--- src/rtl/divider_pkg.sv ---
// Shared state encoding and default widths for the restoring divider.
package divider_pkg;

  typedef enum logic [1:0] {
    S_IDLE = 2'd0,
    S_RUN  = 2'd1,
    S_DONE = 2'd2
  } state_t;

  localparam int unsigned DIVISOR_W_DEF  = 6;
  localparam int unsigned DIVIDEND_W_DEF = 12;

endpackage

--- src/rtl/div_step.sv ---
// One restoring-division step: shift in a dividend bit, trial-subtract the divisor.
module div_step #(
  parameter int unsigned DIVISOR_W = 6
) (
  input  logic [DIVISOR_W-1:0] i_part,
  input  logic                 i_bit,
  input  logic [DIVISOR_W-1:0] i_div,
  output logic [DIVISOR_W-1:0] o_part,
  output logic                 o_qbit
);

  logic [DIVISOR_W:0]   w_shift;
  logic [DIVISOR_W+1:0] w_diff;

  // Extra top bit of the difference acts as the borrow/sign.
  always_comb begin
    w_shift = {i_part, i_bit};
    w_diff  = {1'b0, w_shift} - {2'b00, i_div};
    o_qbit  = ~w_diff[DIVISOR_W+1];
    o_part  = DIVISOR_W'(o_qbit ? w_diff : {1'b0, w_shift});
  end

endmodule

--- src/rtl/divider.sv ---
// Sequential restoring unsigned divider, one quotient bit per clock.
module divider
  import divider_pkg::*;
#(
  parameter int unsigned DIVISOR_W  = DIVISOR_W_DEF,
  parameter int unsigned DIVIDEND_W = DIVIDEND_W_DEF
) (
  input  logic                  clk,
  input  logic                  rst_n,
  input  logic                  start,
  input  logic [DIVIDEND_W-1:0] a,
  input  logic [DIVISOR_W-1:0]  b,
  output logic [DIVIDEND_W-1:0] quot,
  output logic [DIVISOR_W-1:0]  rem,
  output logic                  busy,
  output logic                  done,
  output logic                  dbz
);

  localparam int unsigned CNT_W = $clog2(DIVIDEND_W + 1);

  state_t                r_state;
  logic [CNT_W-1:0]      r_cnt;
  logic [DIVIDEND_W-1:0] r_dvd;
  logic [DIVISOR_W-1:0]  r_div;
  logic [DIVISOR_W-1:0]  r_part;

  logic [DIVISOR_W-1:0]  w_part_next;
  logic                  w_qbit;
  logic [DIVIDEND_W-1:0] w_dvd_next;

  div_step #(.DIVISOR_W(DIVISOR_W)) u_step (
    .i_part (r_part),
    .i_bit  (r_dvd[DIVIDEND_W-1]),
    .i_div  (r_div),
    .o_part (w_part_next),
    .o_qbit (w_qbit)
  );

  // Dividend bits leave at the top while quotient bits enter at the bottom.
  assign w_dvd_next = {r_dvd[DIVIDEND_W-2:0], w_qbit};

  always_ff @(posedge clk) begin
    if (!rst_n) begin
      r_state <= S_IDLE;
      r_cnt   <= '0;
      r_dvd   <= '0;
      r_div   <= '0;
      r_part  <= '0;
      quot    <= '0;
      rem     <= '0;
      busy    <= 1'b0;
      done    <= 1'b0;
      dbz     <= 1'b0;
    end else begin
      done <= 1'b0;
      case (r_state)
        S_IDLE, S_DONE: begin
          r_state <= S_IDLE;
          if (start) begin
            if (b != '0) begin
              r_dvd   <= a;
              r_div   <= b;
              r_part  <= '0;
              r_cnt   <= CNT_W'(DIVIDEND_W);
              busy    <= 1'b1;
              r_state <= S_RUN;
            end else begin
              quot    <= '1;
              rem     <= '0;
              dbz     <= 1'b1;
              done    <= 1'b1;
              r_state <= S_DONE;
            end
          end
        end
        S_RUN: begin
          r_dvd  <= w_dvd_next;
          r_part <= w_part_next;
          r_cnt  <= r_cnt - CNT_W'(1);
          // Last step: publish the finished quotient and remainder together.
          if (r_cnt == CNT_W'(1)) begin
            quot    <= w_dvd_next;
            rem     <= w_part_next;
            done    <= 1'b1;
            busy    <= 1'b0;
            dbz     <= 1'b0;
            r_state <= S_DONE;
          end
        end
        default: r_state <= S_IDLE;
      endcase
    end
  end

endmodule
--- config.mk ---
export PLATFORM = asap7
export DESIGN_NAME = divider
export DESIGN_NICKNAME = d
export VERILOG_FILES = /design/src/rtl/divider_pkg.sv /design/src/rtl/div_step.sv /design/src/rtl/divider.sv
export SDC_FILE = /design/constraint.sdc
export NUM_CORES = 1
export LEC_CHECK = 0
export BUFFER_PORTS_ARGS = -buffer_cell BUFx2_ASAP7_75t_R
export CAP_MARGIN = 25
export CORE_UTILIZATION = 35
export CORNER = TC
export CTS_CLUSTER_DIAMETER = 25
export DETAILED_ROUTE_END_ITERATION = 10
export PLACE_DENSITY = 0.63
export SLEW_MARGIN = 10
export SYNTH_ARGS = -nofsm -noshare
export SYNTH_HDL_FRONTEND = slang
export SYNTH_SLANG_ARGS = --single-unit
--- constraint.sdc ---
# times in ps, capacitances in fF
create_clock -name clk -period 610 [get_ports clk]
set_input_delay 183 -clock clk [delete_from_list [all_inputs] [get_ports clk]]
set_output_delay 183 -clock clk [all_outputs]
set_load 0.5 [all_outputs]
--- asap7_excerpts/config.mk ---
# Excerpt of asap7/config.mk
# The design's config.mk overrides what is set with ?=.
export DONT_USE_CELLS          = *x1p*_ASAP7* *xp*_ASAP7*
export DONT_USE_CELLS          += SDF* ICG*
export IO_PLACER_H             ?= M4
export IO_PLACER_V             ?= M5
export PLACE_DENSITY ?= 0.60
export MIN_ROUTING_LAYER       ?= M2
export MIN_CLK_ROUTING_LAYER   ?= M4
export MAX_ROUTING_LAYER       ?= M7
--- asap7_excerpts/tech.lef ---
# Excerpt of asap7/lef/asap7_tech_1x_201209.lef
LAYER M2
  TYPE ROUTING ;
  DIRECTION HORIZONTAL ;
  WIDTH 0.018 ;
  PITCH 0.045 0.036 ;
END M2
LAYER M3
  TYPE ROUTING ;
  DIRECTION VERTICAL ;
  PITCH 0.036 ;
  WIDTH 0.018 ;
END M3
LAYER M4
  TYPE ROUTING ;
  DIRECTION HORIZONTAL ;
  PITCH 0.048 ;
  WIDTH 0.024 ;
END M4
LAYER M5
  TYPE ROUTING ;
  DIRECTION VERTICAL ;
  PITCH 0.048 ;
  WIDTH 0.024 ;
END M5
LAYER M6
  TYPE ROUTING ;
  DIRECTION HORIZONTAL ;
  PITCH 0.064 ;
  WIDTH 0.032 ;
END M6
LAYER M7
  TYPE ROUTING ;
  DIRECTION VERTICAL ;
  PITCH 0.064 ;
  WIDTH 0.032 ;
  TYPE ROUTING ;
  DIRECTION VERTICAL ;
END M7
# Excerpt of asap7/lef/asap7sc7p5t_28_R_1x_220121a.lef
SITE asap7sc7p5t
  CLASS CORE ;
  SIZE 0.054 BY 0.270 ;
END asap7sc7p5t
--- asap7_excerpts/setRC.tcl ---
# Excerpt of asap7/setRC.tcl
# kohm/um and fF/um, for estimates until the routed wires are extracted.
set_layer_rc -layer M2 -resistance 4.62311E-02 -capacitance 1.84542E-01
set_layer_rc -layer M3 -resistance 3.63251E-02 -capacitance 1.53955E-01
set_layer_rc -layer M4 -resistance 2.03083E-02 -capacitance 1.89434E-01
set_layer_rc -layer M5 -resistance 1.93005E-02 -capacitance 1.71593E-01
set_layer_rc -layer M6 -resistance 1.18619E-02 -capacitance 1.76146E-01
set_layer_rc -layer M7 -resistance 1.25311E-02 -capacitance 1.47030E-01
set_wire_rc -signal -resistance 3.23151E-02 -capacitance 1.73323E-01
set_wire_rc -clock -resistance 5.13971E-02 -capacitance 1.44549E-01
--- asap7_excerpts/cells.lib ---
/* An excerpt, not the whole library; the values are those that the flow read. Cells: for some kinds
   of gate, the type with the most total area after synthesis. It also covers part of the worst
   setup path after synthesis. Delay tables are given for some arcs of that path. Units and nominal
   conditions, the same in each file, are given once. Everything else is left out. */
/* asap7/lib/NLDM/asap7sc7p5t_AO_RVT_TT_nldm_211120.lib.gz */
library (asap7sc7p5t_AO_RVT_TT_nldm_211120) {
  delay_model : table_lookup;
  capacitive_load_unit (1,ff);
  leakage_power_unit : "1pW";
  time_unit : "1ps";
  voltage_unit : "1V";
  input_threshold_pct_fall : 50;
  input_threshold_pct_rise : 50;
  nom_temperature : 25;
  nom_voltage : 0.7;
  output_threshold_pct_fall : 50;
  output_threshold_pct_rise : 50;
  slew_lower_threshold_pct_fall : 10;
  slew_lower_threshold_pct_rise : 10;
  slew_upper_threshold_pct_fall : 90;
  slew_upper_threshold_pct_rise : 90;
  operating_conditions (PVT_0P7V_25C) {
    process : 1;
    temperature : 25;
    voltage : 0.7;
  }
  cell (AOI211x1_ASAP7_75t_R) {
    area : 0.17496;
    leakage_power () {
      value : 89.8689;
    }
    pin (Y) {
      direction : output;
      function : "(!A1 * !B * !C) + (!A2 * !B * !C)";
    }
    pin (A1) {
      direction : input;
      capacitance : 0.821352;
      rise_capacitance : 0.813361;
      fall_capacitance : 0.821352;
    }
    pin (A2) {
      direction : input;
      capacitance : 0.905058;
      rise_capacitance : 0.889274;
      fall_capacitance : 0.905058;
    }
    pin (B) {
      direction : input;
      capacitance : 0.880672;
      rise_capacitance : 0.866963;
      fall_capacitance : 0.880672;
    }
    pin (C) {
      direction : input;
      capacitance : 0.96419;
      rise_capacitance : 0.96419;
      fall_capacitance : 0.96351;
    }
  }
}
/* asap7/lib/NLDM/asap7sc7p5t_INVBUF_RVT_TT_nldm_220122.lib.gz */
library (asap7sc7p5t_INVBUF_RVT_TT_nldm_211120) {
  cell (INVx1_ASAP7_75t_R) {
    area : 0.04374;
    leakage_power () {
      value : 51.1588;
    }
    pin (Y) {
      direction : output;
      function : "!A";
    }
    pin (A) {
      direction : input;
      capacitance : 0.619928;
      rise_capacitance : 0.619928;
      fall_capacitance : 0.619647;
    }
  }
}
/* asap7/lib/NLDM/asap7sc7p5t_OA_RVT_TT_nldm_211120.lib.gz */
library (asap7sc7p5t_OA_RVT_TT_nldm_211120) {
  cell (OA211x2_ASAP7_75t_R) {
    area : 0.11664;
    leakage_power () {
      value : 158.446;
    }
    pin (Y) {
      direction : output;
      function : "(A1 * B * C) + (A2 * B * C)";
    }
    pin (A1) {
      direction : input;
      capacitance : 0.488092;
      rise_capacitance : 0.483123;
      fall_capacitance : 0.488092;
    }
    pin (A2) {
      direction : input;
      capacitance : 0.516908;
      rise_capacitance : 0.516651;
      fall_capacitance : 0.516908;
    }
    pin (B) {
      direction : input;
      capacitance : 0.393812;
      rise_capacitance : 0.393812;
      fall_capacitance : 0.387549;
    }
    pin (C) {
      direction : input;
      capacitance : 0.404454;
      rise_capacitance : 0.404454;
      fall_capacitance : 0.395856;
    }
  }
}
/* asap7/lib/NLDM/asap7sc7p5t_SEQ_RVT_TT_nldm_220123.lib */
library (asap7sc7p5t_SEQ_RVT_TT_nldm_220123) {
  cell (DFFHQNx1_ASAP7_75t_R) {
    area : 0.2916;
    leakage_power () {
      value : 229.737;
    }
    pin (QN) {
      direction : output;
      function : "IQN";
    }
    pin (CLK) {
      direction : input;
      capacitance : 0.474736;
      rise_capacitance : 0.474467;
      fall_capacitance : 0.474736;
    }
    pin (D) {
      direction : input;
      capacitance : 0.558822;
      rise_capacitance : 0.558822;
      fall_capacitance : 0.555706;
    }
    ff (IQN,IQNN) {
      clocked_on : "CLK";
      next_state : "!D";
    }
  }
}
/* asap7/lib/NLDM/asap7sc7p5t_SIMPLE_RVT_TT_nldm_211120.lib.gz */
library (asap7sc7p5t_SIMPLE_RVT_TT_nldm_211120) {
  lu_table_template (delay_template_7x7_x1) {
    variable_1 : input_net_transition;
    variable_2 : total_output_net_capacitance;
  }
  cell (AND3x1_ASAP7_75t_R) {
    area : 0.08748;
    pin (Y) {
      direction : output;
      function : "(A * B * C)";
      timing () {
        related_pin : "C";
        timing_sense : positive_unate;
        timing_type : combinational;
        cell_fall (delay_template_7x7_x1) {
          index_1 ("5, 10, 20, 40, 80, 160, 320");
          index_2 ("0.72, 1.44, 2.88, 5.76, 11.52, 23.04, 46.08");
          values ( \
            "15.2217, 17.9227, 22.8361, 32.3047, 51.0386, 88.4037, 163.031", \
            "17.0598, 19.7513, 24.6789, 34.1354, 52.8242, 90.1979, 164.866", \
            "20.4921, 23.1757, 28.1149, 37.596, 56.3429, 93.7186, 168.351", \
            "25.9776, 28.7748, 33.8401, 43.3522, 62.1222, 99.5001, 174.129", \
            "33.5416, 36.483, 41.5734, 51.1135, 69.9449, 107.366, 182.001", \
            "43.6568, 46.8735, 52.1871, 61.8455, 80.6515, 118.115, 192.813", \
            "57.1916, 60.8755, 66.6782, 76.5294, 95.3139, 132.64, 207.373" \
          );
        }
      }
    }
    pin (A) {
      direction : input;
      capacitance : 0.589755;
      rise_capacitance : 0.589102;
      fall_capacitance : 0.589755;
    }
    pin (B) {
      direction : input;
      capacitance : 0.553015;
      rise_capacitance : 0.553015;
      fall_capacitance : 0.541101;
    }
    pin (C) {
      direction : input;
      capacitance : 0.55229;
      rise_capacitance : 0.55229;
      fall_capacitance : 0.539277;
    }
  }
  cell (NAND2x1_ASAP7_75t_R) {
    area : 0.08748;
    leakage_power () {
      value : 91.2355;
    }
    pin (Y) {
      direction : output;
      function : "(!A) + (!B)";
    }
    pin (A) {
      direction : input;
      capacitance : 0.990183;
      rise_capacitance : 0.990183;
      fall_capacitance : 0.953971;
    }
    pin (B) {
      direction : input;
      capacitance : 0.990331;
      rise_capacitance : 0.988843;
      fall_capacitance : 0.990331;
    }
  }
  cell (NAND2x2_ASAP7_75t_R) {
    area : 0.1458;
    pin (Y) {
      direction : output;
      function : "(!A) + (!B)";
      timing () {
        related_pin : "A";
        timing_sense : negative_unate;
        timing_type : combinational;
        cell_rise (delay_template_7x7_x1) {
          index_1 ("5, 10, 20, 40, 80, 160, 320");
          index_2 ("1.44, 2.88, 5.76, 11.52, 23.04, 46.08, 92.16");
          values ( \
            "10.308, 13.3441, 19.0595, 30.568, 53.4593, 99.1586, 190.513", \
            "12.0015, 14.9962, 20.89, 32.3737, 55.2773, 100.898, 192.259", \
            "15.6461, 18.69, 24.5359, 36.0475, 58.9927, 104.532, 195.885", \
            "21.1904, 25.2834, 32.0861, 43.7188, 66.3631, 112.205, 203.298", \
            "28.903, 34.6813, 43.8463, 58.3173, 81.7271, 126.992, 217.873", \
            "40.2223, 47.9293, 60.3941, 80.5302, 110.895, 157.637, 248.58", \
            "56.9282, 67.1518, 84.3181, 111.403, 153.341, 214.891, 310.729" \
          );
        }
      }
    }
    pin (A) {
      direction : input;
      capacitance : 1.92205;
      rise_capacitance : 1.92205;
      fall_capacitance : 1.84754;
    }
    pin (B) {
      direction : input;
      capacitance : 2.03952;
      rise_capacitance : 2.03814;
      fall_capacitance : 2.03952;
    }
  }
  cell (OR4x1_ASAP7_75t_R) {
    area : 0.10206;
    pin (Y) {
      direction : output;
      function : "(A) + (B) + (C) + (D)";
      timing () {
        related_pin : "D";
        timing_sense : positive_unate;
        timing_type : combinational;
        cell_fall (delay_template_7x7_x1) {
          index_1 ("5, 10, 20, 40, 80, 160, 320");
          index_2 ("0.72, 1.44, 2.88, 5.76, 11.52, 23.04, 46.08");
          values ( \
            "36.674, 40.7448, 47.3437, 58.3922, 78.1093, 115.792, 190.54", \
            "37.6846, 41.7428, 48.3407, 59.393, 79.099, 116.809, 191.546", \
            "39.549, 43.6281, 50.2253, 61.2706, 80.98, 118.685, 193.412", \
            "42.9612, 47.0284, 53.5922, 64.6341, 84.3385, 122.039, 196.768", \
            "47.8582, 52.0525, 58.8766, 70.0989, 89.9795, 127.712, 202.461", \
            "54.7942, 59.236, 66.3184, 77.8726, 98.0583, 136.125, 210.858", \
            "65.7483, 70.5089, 78.165, 90.1969, 110.737, 148.931, 224.166" \
          );
        }
      }
    }
    pin (A) {
      direction : input;
      capacitance : 0.596175;
      rise_capacitance : 0.596175;
      fall_capacitance : 0.592498;
    }
    pin (B) {
      direction : input;
      capacitance : 0.551855;
      rise_capacitance : 0.541074;
      fall_capacitance : 0.551855;
    }
    pin (C) {
      direction : input;
      capacitance : 0.547777;
      rise_capacitance : 0.537029;
      fall_capacitance : 0.547777;
    }
    pin (D) {
      direction : input;
      capacitance : 0.567232;
      rise_capacitance : 0.554792;
      fall_capacitance : 0.567232;
    }
  }
}
# Use of the excerpt's cells after synthesis
# synth_cells_by_type
lib_cell	n	area_um2
DFFHQNx1	51	14.872
OA211x2	22	2.566
INVx1	49	2.143
AOI211x1	11	1.925
NAND2x1	20	1.750
AND3x1	14	1.225
OR4x1	3	0.306
NAND2x2	2	0.292
types not in the excerpt (25)	124	14.070
all cells	296	39.147

# Worst setup path after synthesis, arc by arc
# No wires, ideal clock.
# synth_launch
path_kind	input to register
port_arrival_ps	183.0
# synth_path_arcs
lib_cell	pins	edges	in_slew_ps	fanout	load_cap_fF	arc_delay_ps	out_arrival_ps
OR4x1	D->Y	fall->fall	0.0	2	1.06	37.6	220.6
OR5x2	E->Y	fall->fall	16.5	7	5.00	69.2	289.8
AND3x1	C->Y	fall->fall	33.4	2	1.12	25.7	315.5
OR3x1	C->Y	fall->fall	11.4	1	0.57	28.6	344.1
OR4x1	D->Y	fall->fall	11.6	1	1.85	43.9	388.0
NAND2x2	A->Y	fall->rise	21.9	1	0.56	14.3	402.3
# synth_path_end
t_arrival_ps	402.3
t_required_ps	589.5
slack_ps	187.3

==> metrics.md <==
| Metric | Value |
|---|---|
| Synthesized area | `39.1 um2` |
| Cell chosen for the clock root | `BUFx2_ASAP7_75t_R` |
| Share of cells above drive strength 1 | `~37%` |
| Length of the first detailed-routing pass in iterations | `4` |
| Vertical die dimension | `12.6 um` |
| Flop pwr share | `52.3%` |
| Max Slew Vio Count | `0` |
| HP Class | `reg -> reg` |
| Cell area after layout | `43.8 um2` |
| Count of state elements after synthesis | `51` |
| Number of placed cells counting well taps | `398` |
| Required time at the endpoint of the critical path | `between 600 and 700 ps` |
| TritonCTS buffer count | `5` |
| Placed instance area | `43.3 um2` |
| Number of nets in the layout | `351` |
| Initial core utilization | `between 30% and 40%` |
| Iter 0 DRT Violations | `96` |
| Global router's overall resource usage | `5.83%` |
| Overall power after layout | `220 uW` |
| Number of gates given a new drive strength after cts | `0` |
| TritonCTS clock tree | `built` |
| First-pass GRT wire length | `1.22 mm` |
| Net count of the mapped netlist | `318` |
| Area enclosed by the die boundary | `158 um2` |
| Vias in the first global route | `2559` |
| Netlist cell types | `33` |
| Pin slew with the least headroom to its limit | `207 ps` |
| Count of unresolved DRC violations after routing | `0` |
| Drt wl/cell | `1.87 um` |
| Worst Skew | `7.61 ps` |
| Number of standard cells in the final layout excluding fillers | `405` |
| Diodes inserted | `0` |
| Hold-fix buffers at CTS | `0` |
| Later-pin clock latency in the skew report | `58 ps` |
| Share of total power consumed by net switching | `32.0%` |
| Cell count after synthesis | `296` |
| Worst ir drop on vdd | `1870 uV` |
| Count of port buffers added during placement | `41` |
| Floorplan core area | `108 um2` |
| Setup Fix Bufs, Post-CTS | `0` |
| Fraction of power consumed by the clock network | `18.6%` |
| Final Routed Wirelength | `757 um` |
| DR vias | `2691` |
| Final Critical Period | `411 ps` |
| Leakage power | `0.0355 uW` |
| Width of the chip | `12.6 um` |
| Sequential share of the synthesized area | `38.0%` |
| FILL cells | `540` |
| Unrepaired setup endpoints after global routing | `no` |
| # setup viols final | `0` |
| Remaining antenna violation count after routing | `0` |
| Total number of yosys warnings | `1` |
| Type of element launching the critical path | `input port` |
| Weighted congestion at the end of routability-driven global placement | `0.514` |
| Worst Hold Slack | `58.7 ps` |
| Ports placed on the boundary | `42` |
| Leftover overflow at the end of global routing | `0` |
| Setup CP Type | `in -> reg` |
| Per-instance average area after synthesis | `about 0.13 um2` |
| Max-cap viol count | `0` |
| Clk pin slew, worst setup/hold paths | `44 ps` |
| Most frequent standard cell in the layout excluding fill and tap cells | `DFFHQNx1_ASAP7_75t_R` |
| Data arrival time of the critical path | `450 ps` |
| Remaining max-slew budget at the tightest pin | `35.2%` |
| Fmax | `2.44 GHz` |
| Final TNS setup | `0 ps` |
| Kind of capture point of the worst setup path | `register` |
| Buffer levels on the longest clock path | `2` |
| Cell internal pwr | `between 100 and 150 uW` |
| Most used cells in the layout excluding fill and tap cells | `DFFHQNx1_ASAP7_75t_R, INVx1_ASAP7_75t_R, BUFx2_ASAP7_75t_R, OA211x2_ASAP7_75t_R, NAND2x1_ASAP7_75t_R` |
| Result of the run | `complete, no violations` |
| Portion of total power attributed to combinational logic | `29.1%` |
| Area fraction of the dominant cell type after synthesis | `38.0%` |
| Area delta synth->final | `11.8%` |
| Power dissipated by switching net loads | `70.6 uW` |
| Final HPWL DP | `555 um` |
| Crit Path Max Fanout | `25` |
| Row cnt | `38` |
| Share of the clock period used by the worst path after layout | `67.3%` |
| PwrDens | `5040 mW/mm2` |
| Synth top area cells | `DFFHQNx1_ASAP7_75t_R, OA211x2_ASAP7_75t_R, INVx1_ASAP7_75t_R` |
| Maximum number of pins on one net before global-route repair | `31` |
| H-tree Lvls | `2` |
| Via-per-instance ratio | `6.64` |
| Total number of clock tree sinks | `51` |
| Cell type with the largest total area after synthesis | `DFFHQNx1_ASAP7_75t_R` |
| Number of failing hold endpoints at the final stage | `0` |
power groups by stage:
stage | logic [uW] | registers (uW) | clock network (uW)
after floorplan | 56.5 | 119 | 0
after global placement | 63.8 | 120 | 0
after detailed placement | 64.0 | 120 | 0
after CTS | 64.3 | 115 | 42.4
after global routing | 67.5 | 116 | 44.9
final | 64.2 | 115 | 41.0
worst max-delay path, stage by stage:
cell and delay [ps]:
BUFx2_ASAP7_75t_R 16, OR4x1_ASAP7_75t_R 40, OR3x1_ASAP7_75t_R 36, AND3x1_ASAP7_75t_R 84, OA211x2_ASAP7_75t_R 68, AOI211x1_ASAP7_75t_R 16
cells in the mapped netlist:
master	n
NOR2x1_ASAP7_75t_R	7
OR4x2_ASAP7_75t_R	1
FAx1_ASAP7_75t_R	1
AO32x1_ASAP7_75t_R	8
OAI21x1_ASAP7_75t_R	2
BUFx3_ASAP7_75t_R	2
NAND2x1_ASAP7_75t_R	20
AOI211x1_ASAP7_75t_R	11
OR5x1_ASAP7_75t_R	1
DFFHQNx1_ASAP7_75t_R	51
NAND3x1_ASAP7_75t_R	1
AO22x1_ASAP7_75t_R	2
OR5x2_ASAP7_75t_R	1
INVx1_ASAP7_75t_R	49
AO21x1_ASAP7_75t_R	9
AOI22x1_ASAP7_75t_R	1
OR3x1_ASAP7_75t_R	7
AND2x2_ASAP7_75t_R	12
XNOR2x2_ASAP7_75t_R	6
OA211x2_ASAP7_75t_R	22
BUFx2_ASAP7_75t_R	15
OA21x2_ASAP7_75t_R	17
MAJx2_ASAP7_75t_R	2
AO221x1_ASAP7_75t_R	12
AND3x1_ASAP7_75t_R	14
AOI221x1_ASAP7_75t_R	1
NOR3x1_ASAP7_75t_R	5
NAND2x2_ASAP7_75t_R	2
XOR2x2_ASAP7_75t_R	1
OR4x1_ASAP7_75t_R	3
OA31x2_ASAP7_75t_R	5
AND4x1_ASAP7_75t_R	2
OR2x2_ASAP7_75t_R	3
per-layer routing:
layer	track usage, %	routed length, um	up-vias
M6	0	0	0
M4	1.48	46	33
M2	13.0	305	1428
M5	2.42	38	0
M7	0	0	-
M1	-	-	1104
M3	11.5	366	126
area by class of cell:
| type | count | area, um2 | area share, % |
|---|---|---|---|
| clock buffers | 6 | 0.437 | 0.999 |
| clock inverters | 1 | 0.0729 | 0.167 |
| inverters | 49 | 2.14 | 4.90 |
| multi-input cells | 179 | 20.9 | 47.7 |
| flip-flops and latches | 51 | 14.9 | 34.0 |
| well taps | 76 | 2.22 | 5.06 |
| repair buffers | 43 | 3.16 | 7.23 |
worst paths after layout:
check,slack [ps],cells after the start,from,end
worst max-delay path,199,6,b[3],r_dvd[10]
worst min-delay path,59,1,r_dvd[5],r_dvd[6]
worst max register to register,291,8,r_dvd[11],r_part[4]
worst min register to register,59,1,r_dvd[5],r_dvd[6]
flip-flops by register name, indices dropped and copies added, names as in the netlist:
register  flops
r_dvd        12
rem           6
r_cnt         4
dbz           1
r_state       2
done          1
busy          1
r_div         6
r_part        6
quot         12
stage by stage:
step	utilization, %	setup slack [ps]
floorplan	-	187
global placement	40.0	135
detailed placement	40.0	134
CTS	40.5	202
global route	40.5	194
finish	40.5	199
cells by family after synthesis:
logic type / count (synthesis) / synth area share [%]
AOI/OAI and AO/OA: 90 / 29.7
xor gates and xnor gates: 7 / 2.87
adders and majority gates: 3 / 1.19
buffers and inverters: 66 / 8.72
DFF: 51 / 38.0
and+or+nand+nor: 79 / 19.5
Note: power is estimated with default switching activity, not from simulation.
